## config.mk

```make
export PLATFORM = ihp-sg13g2
export DESIGN_NAME = button_event_flat
export DESIGN_NICKNAME = d
export VERILOG_FILES = /design/src/rtl/button_event_if.sv /design/src/rtl/button_event.sv /design/src/flat_wrapper.sv
export SDC_FILE = /design/constraint.sdc
export NUM_CORES = 1
export LEC_CHECK = 0
export BUFFER_PORTS_ARGS = -buffer_cell sg13g2_buf_2
export CORE_MARGIN = 20
export CORE_UTILIZATION = 60
export DETAILED_ROUTE_END_ITERATION = 16
export PLACE_DENSITY = 0.8
export SLEW_MARGIN = 5
export SYNTH_ARGS = -nofsm -noshare
export SYNTH_HDL_FRONTEND = slang
export SYNTH_SLANG_ARGS = --single-unit
```

## constraint.sdc

```tcl
create_clock -name clk -period 3.7 [get_ports clk]
set_input_delay 0.37 -clock clk [delete_from_list [all_inputs] [get_ports clk]]
set_output_delay 0.37 -clock clk [all_outputs]
set_load 0.05 [all_outputs]
```

## src/rtl/button_event_if.sv

```systemverilog
//------------------------------------------------------------------------------
// Module      : button_event_if
// Description : Button level in, single-cycle UI event pulses out.
// Revision    : 1.0 - initial release
//------------------------------------------------------------------------------
`default_nettype none

interface button_event_if;
    logic in;
    logic held;
    logic press;
    logic release_evt;
    logic click;
    logic long_press;
    logic repeat_evt;

    // Debounce / consumer side.
    modport master (
        output in,
        input  held,
        input  press,
        input  release_evt,
        input  click,
        input  long_press,
        input  repeat_evt
    );

    // Event generator side.
    modport slave (
        input  in,
        output held,
        output press,
        output release_evt,
        output click,
        output long_press,
        output repeat_evt
    );
endinterface

`default_nettype wire

```

## src/rtl/button_event.sv

```systemverilog
//------------------------------------------------------------------------------
// Module      : button_event
// Description : Turns a debounced button level into press/release/click/
//               long-press/auto-repeat pulses. Auto-repeat is built only when
//               the macro BTN_AUTOREPEAT_EN is defined.
// Revision    : 1.0 - initial release
//------------------------------------------------------------------------------
`default_nettype none

module button_event #(
    parameter int LONG_CNT   = 50000000,
    parameter int REPEAT_CNT = 10000000
) (
    input  wire logic     clk,
    input  wire logic     reset_n,
    button_event_if.slave bus
);

    localparam int c_max_cnt = (LONG_CNT > REPEAT_CNT) ? LONG_CNT : REPEAT_CNT;
    localparam int CNT_W     = $clog2(c_max_cnt) + 1;

    localparam logic [CNT_W-1:0] c_cnt_zero  = '0;
    localparam logic [CNT_W-1:0] c_cnt_one   = CNT_W'(1);
    localparam logic [CNT_W-1:0] c_long_last = CNT_W'(LONG_CNT - 1);
`ifdef BTN_AUTOREPEAT_EN
    localparam logic [CNT_W-1:0] c_rpt_last  = CNT_W'(REPEAT_CNT - 1);
`endif

    localparam logic [1:0] c_st_lock  = 2'd0;
    localparam logic [1:0] c_st_idle  = 2'd1;
    localparam logic [1:0] c_st_press = 2'd2;
    localparam logic [1:0] c_st_long  = 2'd3;

    generate
        if (LONG_CNT < 2 || REPEAT_CNT < 1) begin : g_param_check
            $error("button_event: LONG_CNT must be >= 2 and REPEAT_CNT >= 1");
        end
    endgenerate

    logic [1:0]       r_state;
    logic [1:0]       w_state_nxt;
    logic [CNT_W-1:0] r_cnt;
    logic [CNT_W-1:0] w_cnt_nxt;

    logic r_held, r_press, r_release, r_click, r_long, r_repeat;
    logic w_held, w_press, w_release, w_click, w_long, w_repeat;

    // State register; event outputs are registered alongside the state.
    always_ff @(posedge clk or negedge reset_n) begin
        if (!reset_n) begin
            r_state   <= c_st_lock;
            r_cnt     <= c_cnt_zero;
            r_held    <= 1'b0;
            r_press   <= 1'b0;
            r_release <= 1'b0;
            r_click   <= 1'b0;
            r_long    <= 1'b0;
            r_repeat  <= 1'b0;
        end else begin
            r_state   <= w_state_nxt;
            r_cnt     <= w_cnt_nxt;
            r_held    <= w_held;
            r_press   <= w_press;
            r_release <= w_release;
            r_click   <= w_click;
            r_long    <= w_long;
            r_repeat  <= w_repeat;
        end
    end

    // Next-state and counter. Release always wins over long/repeat.
    always_comb begin
        w_state_nxt = r_state;
        w_cnt_nxt   = r_cnt;
        case (r_state)
            c_st_lock: begin
                if (!bus.in) begin
                    w_state_nxt = c_st_idle;
                    w_cnt_nxt   = c_cnt_zero;
                end
            end
            c_st_idle: begin
                if (bus.in) begin
                    w_state_nxt = c_st_press;
                    w_cnt_nxt   = c_cnt_one;
                end
            end
            c_st_press: begin
                if (!bus.in) begin
                    w_state_nxt = c_st_idle;
                    w_cnt_nxt   = c_cnt_zero;
                end else if (r_cnt == c_long_last) begin
                    w_state_nxt = c_st_long;
                    w_cnt_nxt   = c_cnt_zero;
                end else begin
                    w_cnt_nxt   = r_cnt + c_cnt_one;
                end
            end
            c_st_long: begin
                if (!bus.in) begin
                    w_state_nxt = c_st_idle;
                    w_cnt_nxt   = c_cnt_zero;
                end else begin
`ifdef BTN_AUTOREPEAT_EN
                    if (r_cnt == c_rpt_last) begin
                        w_cnt_nxt = c_cnt_zero;
                    end else begin
                        w_cnt_nxt = r_cnt + c_cnt_one;
                    end
`else
                    w_cnt_nxt = r_cnt;
`endif
                end
            end
            default: begin
                w_state_nxt = c_st_lock;
                w_cnt_nxt   = c_cnt_zero;
            end
        endcase
    end

    // Output decode: values the event registers take on this edge.
    always_comb begin
        w_held    = (w_state_nxt == c_st_press) || (w_state_nxt == c_st_long);
        w_press   = (r_state == c_st_idle) && bus.in;
        w_release = ((r_state == c_st_press) || (r_state == c_st_long)) && !bus.in;
        w_click   = (r_state == c_st_press) && !bus.in;
        w_long    = (r_state == c_st_press) && bus.in && (r_cnt == c_long_last);
`ifdef BTN_AUTOREPEAT_EN
        w_repeat  = (r_state == c_st_long) && bus.in && (r_cnt == c_rpt_last);
`else
        w_repeat  = 1'b0;
`endif
    end

    assign bus.held        = r_held;
    assign bus.press       = r_press;
    assign bus.release_evt = r_release;
    assign bus.click       = r_click;
    assign bus.long_press  = r_long;
    assign bus.repeat_evt  = r_repeat;

endmodule

`default_nettype wire

```

## src/flat_wrapper.sv

```systemverilog
// flat-port wrapper written by rule: the top's interface ports become plain ports
module button_event_flat 
#(
    parameter int LONG_CNT   = 50000000,
    parameter int REPEAT_CNT = 10000000
)
  (clk, reset_n, bus_in, bus_held, bus_press, bus_release_evt, bus_click, bus_long_press, bus_repeat_evt);
  button_event_if bus_i ();
  input  wire logic clk;
  input  wire logic reset_n;
  input wire logic [$bits(bus_i.in)-1:0] bus_in;
  output wire logic [$bits(bus_i.held)-1:0] bus_held;
  output wire logic [$bits(bus_i.press)-1:0] bus_press;
  output wire logic [$bits(bus_i.release_evt)-1:0] bus_release_evt;
  output wire logic [$bits(bus_i.click)-1:0] bus_click;
  output wire logic [$bits(bus_i.long_press)-1:0] bus_long_press;
  output wire logic [$bits(bus_i.repeat_evt)-1:0] bus_repeat_evt;
  assign bus_i.in = bus_in;
  assign bus_held = bus_i.held;
  assign bus_press = bus_i.press;
  assign bus_release_evt = bus_i.release_evt;
  assign bus_click = bus_i.click;
  assign bus_long_press = bus_i.long_press;
  assign bus_repeat_evt = bus_i.repeat_evt;
  button_event #(.LONG_CNT(LONG_CNT), .REPEAT_CNT(REPEAT_CNT)) u_core (.clk(clk), .reset_n(reset_n), .bus(bus_i));
endmodule
```

After elaboration in Yosys (flattened, before gate mapping)
Index checks and enable logic that the tools add are counted.
Widths: inputs -> output; s select.
- memories: 0
- input bits: 3
- RAM bits: 0
- output and inout port bits: 6
- flip-flop bits (word level): 34
- bits in latches: 0
- memory bits (read-only): 0
- reductions and logical operators: 11
- multiplexer cells: 10
- add/subtract/negate cells: 1
- shift-type cells: 0
- bitwise operators: 0
- div/mod/pow operators: 0
- magnitude comparators: 0
- $mul: 0
- equal/unequal tests: 8
- operators with widths (cell ; count):
    $mux 27 ; 4
    $pmux 27 s3 ; 1
    $add 27x1->27 const B ; 1
    $eq 27x26->1 const B ; 1
    $eq 2x2->1 const B ; 4
    $mux 2 ; 4
    $pmux 2 s3 ; 1
    $logic_and 1x1->1 ; 5
    $ne 2x2->1 const B ; 2
    $eq 2x1->1 const B ; 1
    $logic_not 2->1 ; 1
    $logic_or 1x1->1 ; 2
    $reduce_and 2->1 ; 1
    $reduce_or 2->1 ; 1
    $logic_not 1->1 ; 1

Depth between registers and ports, before layout
Gate-level depths: netlist of the first run.
- depth after elaboration: 6
- gate-level depth with buffers: 7
- gate-level depth less buffers: 5

Worst setup path before layout of the first run
No wires, ideal clock.
- path type: reg-to-reg
- start point: register u_core.bus.held (netlist name)
- end point: register u_core.r_cnt[7]
- path buffers: 2
- required time: 3572 ps
- stages on the path, launching flop included: 7
- arrival time: 1109 ps
- setup time: 128 ps
- setup slack: 2462 ps
- path through: dfrbpq_1 nor2b_1 and2_1 buf_2 buf_1 nand3_1 o21ai_1
- RTL lines (what ; RTL line ; source):
    end signal: assignment ; button_event.sv:52 ; r_cnt <= c_cnt_zero;
    end signal: assignment ; button_event.sv:61 ; r_cnt <= w_cnt_nxt;
    end: declaration ; button_event.sv:42 ; logic [CNT_W-1:0] r_cnt;

Worst setup path after layout of the first run
- start point: register u_core.r_cnt[13]
- end point: register u_core.r_cnt[22]
- longest elaborated chain between the ends: 4
- elaborated cells between the ends (all ways): 5
- those cells by class: 1 x add/sub; 1 x eq/ne; 3 x mux
- ends and longest elaborated chain (what ; RTL line ; source):
    $add 27x1->27 / $eq 27x26->1 (equally long branches) ; button_event.sv:96, button_event.sv:92 ;
    $mux 27 * ; button_event.sv:92 ; end else if (r_cnt == c_long_last) begin
    $mux 27 * ; button_event.sv:89 ; if (!bus.in) begin
    $pmux 27 s3 * ; button_event.sv:75 ; case (r_state)
Mark *: on every way between the ends. The rest lies on a longest branch, timed or not.
A chain may end at the register's enable or synchronous reset.

==> metrics.md, run 1 <==
| Metric | Value |
|---|---|
| Finished Cell Area | `0.00379 mm^2` |
| Initial antenna violation count | `0` |
| Leak | `123 nW` |
| Area of the die | `0.0137 mm^2` |
| Max-fanout violation count | `0` |
| Mapped Cells | `236` |
| Yosys warnings | `1` |
| Post-DP HPWL | `4530 um` |
| Largest net degree at the start of global routing | `9` |
| CTS tree | `built` |
| Cells along the critical path | `nand4_1 -> nor4_2 -> nand3_1 -> buf_1 -> buf_1 -> buf_1 -> nand4_1 -> nand3_1` |
| TritonCTS buffer count | `9` |
| Rows | `19` |
| Die Wd | `117 um` |
| CTS max path bufs | `2` |
| Fmax | `582 MHz` |
| Hold-fix buffer count after cts | `0` |
| Synth Register Bits | `33` |
| Root Driver | `buf_4` |
| Syn-to-layout area delta | `6.41%` |
| Crit-path max cell delay | `270 ps` |
| RSZ-0062 raised after global routing | `false` |
| Post-route ant nets | `0` |
| Vias in the first global route | `1765` |
| Register area share after synthesis | `45.3%` |
| Num tapcells | `0` |
| Setup bufs post-CTS | `0` |
| Routed len/inst | `23.1 um` |
| Fin. max-slew vios | `0` |
| Crit path capture type | `register` |
| Crit Path Max Fanout | `8` |
| Final setup viols | `0` |
| Worst vdd ir | `0.00334 V` |
| Crit path required time | `3790 ps` |
| Rel. slew slack | `84.2%` |
| H-tree Lvls | `3` |
| Library cells used by synthesis | `32` |
| Routability Congestion | `0.477` |
| Worst Path Buf+Inv | `3` |
| WP data arrival | `1810 ps` |
| Mapped cell area | `0.00357 mm^2` |
| Most frequent cells in the layout | `dfrbpq_1 (33), nand4_1 (26), nand3_1 (26), o21ai_1 (26)` |
| DP Area | `0.00363 mm^2` |
| Remaining DRCs | `0` |
| First-pass DRT Iterations | `4` |
| WS Path Type | `reg2reg` |
| Final cycle utilization of the critical path | `46.4%` |
| Clock Latency Late Sink | `220 ps` |
| Most common cell after layout, fill and taps aside | `dfrbpq_1` |
| Post-CTS sizing | `0` |
| First-pass GRT wire length | `10200 um` |
| Pwr/cell area | `198 mW/mm^2` |
| CTS Sinks | `33` |
| I/O pin count | `9` |
| Initial Util | `64.6%` |
| Endpoints failing hold | `0` |
| Setup TNS | `0 ps` |
| Most numerous cell on the critical path | `buf_1` |
| DR vias | `1827` |
| Gr usage total | `6.52%` |
| Die height | `117 um` |
| Hold crit path type | `in2reg` |
| Top Family by Delay on Critical Path | `simple AND/OR/NAND/NOR gates` |
| Vias per inst | `6.89` |
| Max-Cap Viols | `0` |
| Final Critical Period | `1720 ps` |
| Drt total wl | `6110 um` |
| Top_reg_cell synth | `dfrbpq_1` |
| Crit path launch type | `register` |
| Syn Nets | `239` |
| Post-Syn Area per Cell | `15.1 um^2` |
| Nets@finish | `263` |
| Clk slew on worst S/H paths | `40 ps` |
| Fraction of layout cells with a size suffix above 1 | `8.68%` |
| Grt ovf | `0` |
| Status | `finished clean` |
| DRT iter0 DRCs | `130` |
| Ant. Diodes | `0` |
| Slowest CP cell | `nand4_1` |
| Core ar. | `0.00552 mm^2` |
| Setup Skew | `6.27 ps` |
| Slew @ Worst Pin | `395 ps` |
| Port Buffer Count | `7` |
## cells in the mapped netlist, types with 2 or more instances
cell	instances	area [um^2]
o21ai_1	26	236
nor4_2	2	43.5
a21oi_1	6	54.4
and2_1	6	54.4
nand3_1	26	236
and3_1	3	38.1
dfrbpq_1	33	1620
and4_1	5	72.6
or2_1	2	18.1
buf_4	3	43.5
buf_1	7	50.8
or4_1	2	29.0
mux2_1	2	36.3
nand2_1	20	145
inv_1	15	81.6
a21o_1	5	63.5
nor3_1	4	36.3
nand4_1	26	283
a22oi_1	8	86.8
and3_2	2	25.4
buf_2	5	45.4
nor2_1	13	94.3
nand2b_1	3	27.2
nor2b_1	4	36.3
## where the power goes
| part | internal [mW] | switching [mW] |
|---|---|---|
| clock network | 0.0946 | 0.0886 |
| logic | 0.0190 | 0.0374 |
| registers | 0.502 | 0.0101 |
## worst reg2reg max path: stages, from the launching register on
cell and delay (ps):
dfrbpq_1 250, nand4_1 270, nor4_2 240, nand3_1 170
buf_1 170, buf_1 170, buf_1 170, nand4_1 70
nand3_1 90
## routing by layer
| metal | vias to the layer above | track usage, % | wire length [um] |
|---|---|---|---|
| Metal4 | 2 | 0 | 206 |
| Metal3 | 54 | 10.1 | 2720 |
| Metal2 | 841 | 16.8 | 3170 |
| Metal1 | 930 | - | - |
| Metal5 | - | 0 | 14 |
## logic make-up (layout without fill, tap and decap cells)
family                 after synthesis  in the layout  synth area share [%]
AO/OA/AOI/OAI                       46             46                  12.8
buffers and inverters               31             60                  6.87
AND/OR/NAND/NOR                    122            122                  33.4
flip-flops                          33             33                  45.3
other                                1              1                 0.204
XOR/XNOR                             1              1                 0.407
multiplexers                         2              2                  1.02
## path summary, 6_finish.rpt
check                                   end  slack, ps              from  cells after the start
setup / recovery           u_core.r_cnt[22]       1980  u_core.r_cnt[13]                      8
hold / removal             u_core.bus.click        310            bus_in                      2
setup reg to reg           u_core.r_cnt[22]       1980  u_core.r_cnt[13]                      8
hold reg to reg             u_core.r_cnt[5]        320   u_core.r_cnt[5]                      1
max in group asynchronous   u_core.r_cnt[8]       2850           reset_n                      3
min in group asynchronous  u_core.r_cnt[19]        360           reset_n                      1
## cell type report
class / count / area [um^2]
Fill cell: 271 / 1720
Multi-Input combinational cell: 171 / 1700
Sequential cell: 33 / 1620
Timing Repair Buffer: 29 / 223
Clock buffer: 9 / 131
Inverter: 15 / 81.6
Clock inverter: 7 / 38.1
Tie cell: 1 / 7.26
## flip-flops by register name, summed over array words and instances (netlist names)
name,cells
u_core.bus.release_evt,1
u_core.bus.click,1
u_core.bus.press,1
u_core.r_state,1
u_core.bus.held,1
u_core.r_cnt,27
u_core.bus.long_press,1
## through the flow
| step | hold WS [ps] | setup WS [ps] | instances | utilization (%) | power, mW |
|---|---|---|---|---|---|
| 3_5_place_dp | 307 | 2030 | 249 | 65.7 | 0.573 |
| 5_1_grt | 289 | 1880 | 265 | 68.8 | 0.777 |
| 4_1_cts | 296 | 2020 | 265 | 68.8 | 0.758 |
| 2_1_floorplan | 281 | 2460 | 236 | - | 0.555 |
| 3_3_place_gp | 306 | 2120 | 249 | 65.7 | 0.571 |
| 6_report | 309 | 1980 | 265 | 68.8 | 0.752 |
No activity file was read; power rests on OpenSTA's default activity.
==> run 2: changes to the inputs <==
--- a/config.mk
+++ b/config.mk
@@ -5,11 +5,12 @@
 export SDC_FILE = /design/constraint.sdc
 export NUM_CORES = 1
 export LEC_CHECK = 0
+export ABC_AREA = 1
 export BUFFER_PORTS_ARGS = -buffer_cell sg13g2_buf_2
 export CORE_MARGIN = 20
-export CORE_UTILIZATION = 60
+export CORE_UTILIZATION = 53
 export DETAILED_ROUTE_END_ITERATION = 16
-export PLACE_DENSITY = 0.8
+export PLACE_DENSITY = 0.76
 export SLEW_MARGIN = 5
 export SYNTH_ARGS = -nofsm -noshare
 export SYNTH_HDL_FRONTEND = slang
==> constraint.sdc (replaced) <==
create_clock -name clk -period 1.39 [get_ports clk]
set_input_delay 0.139 -clock clk [delete_from_list [all_inputs] [get_ports clk]]
set_output_delay 0.139 -clock clk [all_outputs]
set_load 0.05 [all_outputs]
==> metrics.md, run 2 <==
| Metric | Value |
|---|---|
| Gr usage total | `5.39%` |
| Top Family by Delay on Critical Path | `simple AND/OR/NAND/NOR gates` |
| Setup TNS | `-164 ps` |
| Final cell count without fillers | `271` |
| Port Buffer Count | `7` |
| CTS tree | `built` |
| Max-Cap Viols | `0` |
| Final Critical Period | `1430 ps` |
| Nets@finish | `269` |
| Library cells used by synthesis | `21` |
| Failing checks | `negative setup slack` |
| Slew @ Worst Pin | `247 ps` |
| CTS max path bufs | `2` |
| Layout fillers | `279` |
| Rel. slew slack | `90.1%` |
| Vias in the first global route | `1464` |
| Top cells by area, synth | `dfrbpq_1 (54%), inv_1 (7.0%), o21ai_1 (6.6%)` |
| Fin. max-slew vios | `0` |
| Multi-input gate area | `0.00117 mm^2` |
| Routability Congestion | `0.482` |
| Status | `finished, violations left` |
| Clk slew on worst S/H paths | `40 ps` |
| Post-Syn Area per Cell | `14.5 um^2` |
| CTS Sinks | `33` |
| Hold Path Cell Cnt | `2` |
| Core ar. | `0.00538 mm^2` |
| Leak | `124 nW` |
| Final setup viols | `7` |
| Register area | `0.00162 mm^2` |
| Pre-CTS setup slack | `-16.8 ps` |
| DRT iter0 DRCs | `64` |
| Crit path capture type | `register` |
| Top_reg_cell synth | `dfrbpq_1` |
| Endpoints failing hold | `0` |
| Crit path required time | `1490 ps` |
| Die Wd | `115 um` |
| Rows | `19` |
| Final cycle utilization of the critical path | `103%` |
| Worst vdd ir | `0.00332 V` |
| DR vias | `1556` |
| Syn-to-layout area delta | `20.0%` |
| Ant. Diodes | `0` |
| WS Path Type | `reg2reg` |
| Worst Path Buf+Inv | `2` |
| Register area share after synthesis | `53.6%` |
| Slowest CP cell | `dfrbpq_2` |
| Crit-path max cell delay | `190 ps` |
| Remaining DRCs | `0` |
| Cell total after placement | `232` |
| First-pass GRT wire length | `8250 um` |
| Max-fanout violation count | `0` |
| Area of the die | `0.0133 mm^2` |
| Post-DP HPWL | `3650 um` |
| Biggest register | `u_core.r_cnt` |
| Die height | `115 um` |
| Routed len/inst | `19.1 um` |
| Crit path launch type | `register` |
| I/O pin count | `9` |
| Clock Latency Late Sink | `220 ps` |
| Root Driver | `buf_4` |
| First-pass DRT Iterations | `4` |
| TritonCTS buffer count | `9` |
| Max reg flops | `27` |
| Syn Nets | `211` |
| Initial Util | `56.0%` |
| Fmax | `700 MHz` |
| Crit Path Max Fanout | `5` |
| Yosys top cell area share | `53.6%` |
| Grt ovf | `0` |
| R2R depth | `12` |
| Most frequent cells in the layout | `inv_1 (44), buf_1 (33), dfrbpq_1 (29)` |
| Hold crit path type | `in2reg` |
| Synth Register Bits | `33` |
| Worst path depth | `12` |
| Hold_ws | `65.7 ps` |
| Fin worst setup slack | `-37.8 ps` |
| Largest net degree at the start of global routing | `9` |
| Cells along the critical path | `nand2_2 -> nor2_2 -> nand4_1 -> nor3_2 -> nand4_1 -> buf_1 -> nor3_2 -> buf_2 -> nand2_2 -> nand2_2 -> nand3_1 -> nand2_1` |
| Fraction of layout cells with a size suffix above 1 | `17.7%` |
| Drt total wl | `5190 um` |
| Vias per inst | `5.74` |
| H-tree Lvls | `3` |
| Post-route ant nets | `0` |
| Synth cell count leaders | `inv_1 (39), dfrbpq_1 (33), nand2_1 (26)` |
| Pwr/cell area | `524 mW/mm^2` |
| RSZ-0062 raised after global routing | `true` |
| Most frequent cell after synthesis | `inv_1` |
| Num tapcells | `0` |
| Setup Skew | `4.09 ps` |
| Mapped Cells | `208` |
| Most common cell after layout, fill and taps aside | `inv_1` |
| WP data arrival | `1530 ps` |
| Yosys warnings | `1` |
| Mapped cell area | `0.00301 mm^2` |
| Most numerous cell on the critical path | `nand2_2` |
| Area leader, netlist | `dfrbpq_1` |
| Power Total | `1.89 mW` |
| Initial antenna violation count | `0` |
run 2: what timing repair did:
action | CTS | global route
resized for setup | 3 | 20
endpoints found under the setup margin | 6 | 14
hold buffers | 0 | 0
gates cloned | 0 | 0
pin swaps | 4 | 12
setup buffers | 17 | 8
run 2: per-stage QoR:
stage | instance area [um^2] | util (%)
after CTS | 3510 | 65.2
final | 3620 | 67.3
after floorplan | 3010 | -
after detailed placement | 3210 | 59.6
after global routing | 3620 | 67.3
after global placement | 3210 | 59.6
run 2: per-layer routing:
layer | track usage (%) | routed length, um | vias to the layer above
Metal1 | - | - | 817
Metal2 | 13.3 | 2770 | 683
Metal3 | 8.82 | 2210 | 56
Metal4 | 0 | 202 | 0
Metal5 | 0 | 0 | -
run 2: cells by family after synthesis:
family          after synthesis  synth area share, %
simple gates                 86                 24.2
compound gates               43                 12.9
buf+inv                      44                 8.49
flops                        33                 53.6
xor+xnor                      1                0.482
other cells                   1                0.241
run 2: path summary, 6_finish.rpt:
kind,startpoint,endpoint,slack [ps]
max in group asynchronous,reset_n,u_core.r_cnt[15],860
max reg2reg,u_core.r_cnt[0],u_core.r_cnt[26],-40
min in group asynchronous,reset_n,u_core.r_cnt[8],160
min reg2reg,u_core.r_cnt[10],u_core.r_cnt[10],290
max,u_core.r_cnt[0],u_core.r_cnt[26],-40
min,bus_in,u_core.bus.release_evt,70
run 2: power breakdown:
part           switching (mW)  internal [mW]
Sequential            0.00505           1.30
Clock                   0.223          0.252
Combinational          0.0835         0.0308
Total                   0.312           1.58
run 2: cell type report:
cell class | count | area share [%]
flip-flops and latches | 33 | 44.9
clock buffers | 9 | 3.61
repair buffers | 51 | 11.7
tie cells | 1 | 0.201
multi-input cells | 130 | 32.4
inverters | 40 | 6.17
clock inverters | 7 | 1.05
run 2: worst register-to-register path: cells and delay by family (launching register included):
family | cells | stage delay [ps]
simple gates | 10 | 890
buf+inv | 2 | 240
flops | 1 | 190
